$ cat config.mk
export PLATFORM = ihp-sg13g2
export DESIGN_NAME = pipe_delay_line
export DESIGN_NICKNAME = d
export VERILOG_FILES = /design/src/rtl/pipe_delay_line.sv
export SDC_FILE = /design/constraint.sdc
export NUM_CORES = 1
export LEC_CHECK = 0
export ABC_AREA = 1
export ABC_CLOCK_PERIOD_IN_PS = 1600
export BUFFER_PORTS_ARGS = -buffer_cell sg13g2_buf_2
export CAP_MARGIN = 40
export CORE_AREA = 20 20 83 86
export DETAILED_ROUTE_END_ITERATION = 7
export DIE_AREA = 0 0 103 106
export GPL_TIMING_DRIVEN = 0
export SYNTH_ARGS = -nofsm -noshare
export SYNTH_HDL_FRONTEND = slang
export SYNTH_SLANG_ARGS = --single-unit
$ cat constraint.sdc
create_clock -name clk -period 1.6 [get_ports clk]
set_clock_uncertainty 0.15 [all_clocks]
set_input_delay 0.16 -clock clk [delete_from_list [all_inputs] [get_ports clk]]
set_output_delay 0.16 -clock clk [all_outputs]
set_load 0.05 [all_outputs]
$ cat src/rtl/pipe_delay_line.sv
// Multi-stage delay line for pipeline payload + valid, with global stall,
// per-stage flush, async reset and a registered occupancy count. Captures on negedge clk.
module pipe_delay_line #(
    parameter int                WIDTH     = 6,
    parameter int                DEPTH     = 1,
    parameter logic [WIDTH-1:0]  FLUSH_VAL = '0
) (
    input  logic                         clk,
    input  logic                         rst_n,
    input  logic [WIDTH-1:0]             in_data,
    input  logic                         in_valid,
    input  logic                         stall,
    input  logic [DEPTH-1:0]             flush_mask,
    output logic [WIDTH-1:0]             out_data,
    output logic                         out_valid,
    output logic [DEPTH-1:0]             stage_valid,
    output logic [$clog2(DEPTH+1)-1:0]   occupancy
);

    localparam int OCC_W = $clog2(DEPTH+1);

    logic [WIDTH-1:0] data_q   [DEPTH];
    logic [WIDTH-1:0] data_nxt [DEPTH];
    logic [DEPTH-1:0] valid_q;
    logic [DEPTH-1:0] valid_nxt;
    logic [OCC_W-1:0] occ_nxt;

    // Flush is applied last so it overrides both hold and shift.
    always_comb begin
        data_nxt  = data_q;
        valid_nxt = valid_q;
        if (!stall) begin
            data_nxt[0]  = in_data;
            valid_nxt[0] = in_valid;
            for (int i = 1; i < DEPTH; i++) begin
                data_nxt[i]  = data_q[i-1];
                valid_nxt[i] = valid_q[i-1];
            end
        end
        for (int i = 0; i < DEPTH; i++) begin
            if (flush_mask[i]) begin
                data_nxt[i]  = FLUSH_VAL;
                valid_nxt[i] = 1'b0;
            end
        end
    end

    always_comb begin
        occ_nxt = '0;
        for (int i = 0; i < DEPTH; i++) begin
            occ_nxt = occ_nxt + OCC_W'(valid_nxt[i]);
        end
    end

    always_ff @(negedge clk or negedge rst_n) begin
        if (!rst_n) begin
            for (int i = 0; i < DEPTH; i++) begin
                data_q[i] <= FLUSH_VAL;
            end
            valid_q   <= '0;
            occupancy <= '0;
        end else begin
            data_q    <= data_nxt;
            valid_q   <= valid_nxt;
            occupancy <= occ_nxt;
        end
    end

    assign out_data    = data_q[DEPTH-1];
    assign out_valid   = valid_q[DEPTH-1];
    assign stage_valid = valid_q;

endmodule
==> results of run 1 <==
-- synthesized netlist by cell type --
master and instances:
buf_1 2, nand3_1 7, inv_1 2, dfrbpq_1 7
nor2_2 1, nand2_1 14
-- cell type report --
cell class                      instances  area, µm²
Inverter                                1       5.44
Clock inverter                          8       43.5
Buffer                                  2       23.6
Multi-Input combinational cell         22        176
Fill cell                             277       2840
Clock buffer                            3       27.2
Sequential cell                         7        356
Timing Repair Buffer                   21        303
-- what timing repair did --
action	CTS	global route
resized for setup	21	1
setup endpoints to repair	9	7
setup buffers	1	1
-- flip-flops by register name, summed over array words and instances, names as in the netlist --
name / flops
out_data: 6
occupancy: 1
-- logic make-up after synthesis --
| logic type | count (synthesis) | share of synthesized area [%] |
|---|---|---|
| buffers and inverters | 4 | 4.67 |
| DFF | 7 | 63.0 |
| and+or+nand+nor | 22 | 32.3 |
-- worst max path at each step --
stage,cells after the start,to,slack (ns)
after global placement,4,out_data[1]$_DFFE_NN0P_,0.02
after detailed placement,4,out_data[3]$_DFFE_NN0P_,0.005
after global routing,2,out_valid,-0.09
after CTS,2,out_valid,-0.07
after floorplan,1,stage_valid,0.06
final,2,out_valid,-0.06
-- power breakdown --
group	internal (mW)	total (mW)	switching (mW)
registers	0.252	0.257	0.00520
clock network	0.0525	0.116	0.0635
logic	0.0330	0.0692	0.0362
-- per-stage QoR --
step / area [µm²] / hold WS [ns] / power, mW / utilization (%)
floorplan: 555 / 0.232 / 0.304 / -
global placement: 728 / 0.143 / 0.328 / 19.3
detailed placement: 728 / 0.145 / 0.329 / 19.3
CTS: 925 / 0.166 / 0.444 / 24.5
global route: 934 / 0.187 / 0.463 / 24.8
finish: 934 / 0.167 / 0.442 / 24.8
-- routing by layer --
layer,vias up,share of wire [%],track usage [%]
Metal5,-,0,0
Metal4,0,0.47,0
Metal3,4,46,3.39
Metal2,128,54,5.29
Metal1,170,-,-
-- worst max-delay path: stages, from the launching register on --
cell and delay, ns:
dfrbpq_2 0.19, buf_4 0.09, buf_8 0.08
==> flow_summary.ini, run 1 <==
[global_routing]
gr-usage-all-layers_pct = 2.10
grt_start_max_net_pins = 9
grt_antenna_before_repair = 0
grt_pass1_vias = 324
grt_pass1_wl_um = 2260
grt_remaining_overflow = 0

[drt]
wl_metal4_um = 7
num_vias = 302
metal3WireLength_um = 680
drc = 0
antenna_left = 0
wl_metal2_um = 806
wl_per_cell_um = 23.3
drtIter0Drc = 13
via_per_inst = 4.72
first_pass_iters = 2
wl_um = 1490

[timing]
rsz0062_at_grt = true
slew_viol_final = 0
hold_viol_final = 0
worst_pin_slew_ns = 0.141
fin_tns_setup_ns = -0.157
setup_slack_ns = -0.0638
drv_fanout = 0
setup_viol = 3
maxSlewHeadroom_pct = 94.4

[floorplan]
tapCellCount = 0
dieWidth_um = 103
io_pins = 20
design.core.area_um2 = 3770
initial_core_util_pct = 14.4
die_h_um = 106
rows = 16
die_area_um2 = 10900

[clock_tree]
postCtsHoldBufs = 0
cts_made_buffers = 3
cts.clk_slew.worst_paths_ns = 0.03
htreeDepth = 1
root_buffer = buf_2
clock_latency_ns = 0.19
clock-sinks = 7
cts_tree = built
cts.path.max_buffers = 2

[min_path]
hp-start = out_data[5]$_DFFE_NN0P_
hold_path.class = reg2reg
hold_end = out_data[5]$_DFFE_NN0P_
holdPathStages = 2

[setup_path]
crit_required_ns = 1.29
crit_path_start = occupancy$_DFFE_NN0P_
rr_endpoint = out_data[3]$_DFFE_NN0P_
critPathCaptureType = primary output
cp-start-kind = register
regToRegSetupSlack_ns = 0.94
crit_type = reg2out
critPathMaxFanout = 4
timing.rr.start = out_data[3]$_DFFE_NN0P_
reg2regPathDepth = 3
critical_path_arrival_ns = 1.35

[outcome]
status = finished, violations left
violations = negative setup slack

[pwr]
vdd_drop_max_mv = 2.71
p_leak_nw = 182
power_density_nw_per_um2 = 473

[final_layout]
layout.cells.non_filler = 64
final_cell_mix = buf_2, nand2_1, inv_1, buf_8
drive_above_1_share_pct = 50.0
mostFrequentLayoutCell = buf_2
nNetsFinal = 76
area_growth_pct = 71.7
n_antenna_cell = 0

[placed_design]
io_buffers = 19
gp_congestion = 0.508
dp_hpwl_um = 1170
dp.cells = 52
dp_slack_ns = 0.00537

[synth]
syn_inst = 33
synth_area_per_cell_um2 = 16.5
ys_ff_latch = 7
yosys.cell_types.count = 6
synth_seq_area_share_pct = 63.0
yosys.area.top_type_share_pct = 63.0
syn_nets = 44
synth_warnings = 1
synth_area_um2 = 544
ys_top_cells_by_area = dfrbpq_1, nand2_1, nand3_1
yosysTopAreaCell = dfrbpq_1

[run]
max_cap_violations = 0
Note: power is estimated with default switching activity, not from simulation.
==> run 2, diff against run 1 <==
PLACE_DENSITY = 0.37   (was default)
==> run 2 against run 1 <==
  * The flow still finishes with violations (negative setup slack)
  * Global-route usage about the same
  * Clock power about the same
  * Worst hold slack worse by 0.0065 ns
  * Clock-buffer cell count unchanged
  * Non-clock buffer count up 2
  * First-iteration DRC count down 92%
  * Routed wire length up 2.5%
  * Sequential share of layout area down 1.2 points
  * Via count down 1.3%
  * Combinational power up 5.1%
  * Largest cell class is now buffers
  * Largest power group unchanged
==> flow_summary.ini, run 2 (same netlist as run 1, synthesis figures left out) <==
[placed_design]
dp_hpwl_um = 1150
io_buffers = 19
gp_congestion = 0.493
dp.cells = 52

[setup_path]
crit_type = reg2out
critical_path_arrival_ns = 1.34
cp_num_buf_inv = 2
critPathCaptureType = primary output
crit_required_ns = 1.29
timing.rr.start = out_data[1]$_DFFE_NN0P_
reg2regPathDepth = 3
cp.depth = 2
cp-start-kind = register
crit_path_start = occupancy$_DFFE_NN0P_
critPathMaxFanout = 4
cp_cell_sequence = buf_4, buf_8
crit_end = out_valid
regToRegSetupSlack_ns = 0.92
rr_endpoint = out_data[1]$_DFFE_NN0P_
crit_family = flip-flops
crit_slowest_cell = dfrbpq_2
critPathMaxStageDelay_ns = 0.19

[clock_tree]
cts.clk_slew.worst_paths_ns = 0.03
cts_made_buffers = 3
clock_latency_ns = 0.18
postCtsHoldBufs = 0
cts.path.max_buffers = 2
htreeDepth = 1
cts_tree = built
clock-sinks = 7
root_buffer = buf_2

[run]
max_cap_violations = 0

[pwr]
power.share.switching_pct = 23.6
power_frac_comb_pct = 16.3
p_leak_nw = 180
clkPwrFrac_pct = 26.1
vdd_drop_max_mv = 2.33
p_int_uw = 340
power.switching_uw = 105
power_density_nw_per_um2 = 461
p_seq_share_pct = 57.6
total_power_uw = 445

[drt]
num_vias = 298
drtIter0Drc = 1
wl_per_cell_um = 23.2
wl_um = 1530
drc = 0
first_pass_iters = 2
via_per_inst = 4.52
antenna_left = 0

[floorplan]
rows = 16
design.core.area_um2 = 3770
io_pins = 20
die_area_um2 = 10900
die_h_um = 106
dieWidth_um = 103
initial_core_util_pct = 14.4
tapCellCount = 0

[final_layout]
area_growth_pct = 77.3
mostFrequentLayoutCell = buf_2
nNetsFinal = 78
final_core_util_pct = 25.6
seq_area_um2 = 356
layout.cells.non_filler = 66
n_antenna_cell = 0
fill_cells = 278
multi_input_area_um2 = 176
drive_above_1_share_pct = 50.0
largest_reg_flops = 6
final_cell_mix = buf_2, nand2_1, inv_1, buf_8

[global_routing]
grt_pass1_wl_um = 2220
grt_antenna_before_repair = 0
gr-usage-all-layers_pct = 2.05
grt_start_max_net_pins = 9
grt_remaining_overflow = 0
grt_pass1_vias = 322

[timing]
setup_viol = 3
rsz0062_at_grt = true
maxSlewHeadroom_pct = 93.4
hold_viol_final = 0
setup_slack_ns = -0.0544
worst_pin_slew_ns = 0.165
drv_fanout = 0
slew_viol_final = 0

[outcome]
violations = negative setup slack
status = finished, violations left

[min_path]
hold_path.class = reg2reg
run 2: cell types whose count changed in the layout (fill, tap and decap cells not counted), sizes merged:
| cell | delta |
|---|---|
| buf | +2 |
run 2: area by class of cell:
class                      count  share of cell area [%]
multi-input combinational     22                    18.2
buffer                         2                    2.44
timing repair buffer          23                    34.6
sequential                     7                    36.8
clock inverter                 8                    4.51
clock buffer                   3                    2.82
inverter                       1                   0.564
run 2: layer usage:
metal / track usage [%] / wire, µm / up-vias
Metal5: 0 / 0 / -
Metal4: 0 / 5 / 0
Metal3: 3.06 / 679 / 2
Metal2: 5.52 / 847 / 122
Metal1: - / - / 174
run 2: how the worst min path moves through the flow:
stage	end	cells past startpoint	slack [ns]	from
2_1_floorplan	occupancy$_DFFE_NN0P_	2	0.23	occupancy$_DFFE_NN0P_
3_3_place_gp	out_data[2]$_DFFE_NN0P_	2	0.14	out_data[2]$_DFFE_NN0P_
3_5_place_dp	out_data[2]$_DFFE_NN0P_	2	0.14	out_data[2]$_DFFE_NN0P_
4_1_cts	out_data[2]$_DFFE_NN0P_	2	0.16	out_data[2]$_DFFE_NN0P_
5_1_grt	out_data[3]$_DFFE_NN0P_	2	0.18	out_data[3]$_DFFE_NN0P_
6_report	out_data[4]$_DFFE_NN0P_	2	0.16	out_data[4]$_DFFE_NN0P_
run 2: power groups by stage:
stage               combinational (mW)  sequential [mW]  clock (mW)
floorplan                       0.0134            0.269      0.0212
global placement                0.0536            0.254      0.0212
detailed placement              0.0536            0.254      0.0212
CTS                             0.0699            0.257       0.120
global route                    0.0768            0.257       0.132
finish                          0.0727            0.257       0.116
run 2: per-stage QoR:
| step | worst slack [ns] | setup TNS, ns | area (µm²) | hold slack, ns |
|---|---|---|---|---|
| 2_1_floorplan | 0.0615 | 0 | 555 | 0.232 |
| 5_1_grt | -0.0797 | -0.253 | 965 | 0.176 |
| 3_5_place_dp | -0.0265 | -0.171 | 728 | 0.141 |
| 3_3_place_gp | -0.0200 | -0.120 | 728 | 0.138 |
| 4_1_cts | -0.0651 | -0.164 | 927 | 0.161 |
| 6_report | -0.0544 | -0.148 | 965 | 0.160 |
run 2: worst register-to-register path, delay by kind of cell, from the launching register on:
kind                   cells  stage delay (ns)
DFF                        1             0.20
buffers and inverters      1             0.07
and+or+nand+nor            2             0.14
run 2: timing repair:
action	CTS	global route
setup buffers	1	3
endpoints found under the setup margin	9	7
resized for setup	22	2
endpoints found under the hold margin	0	0
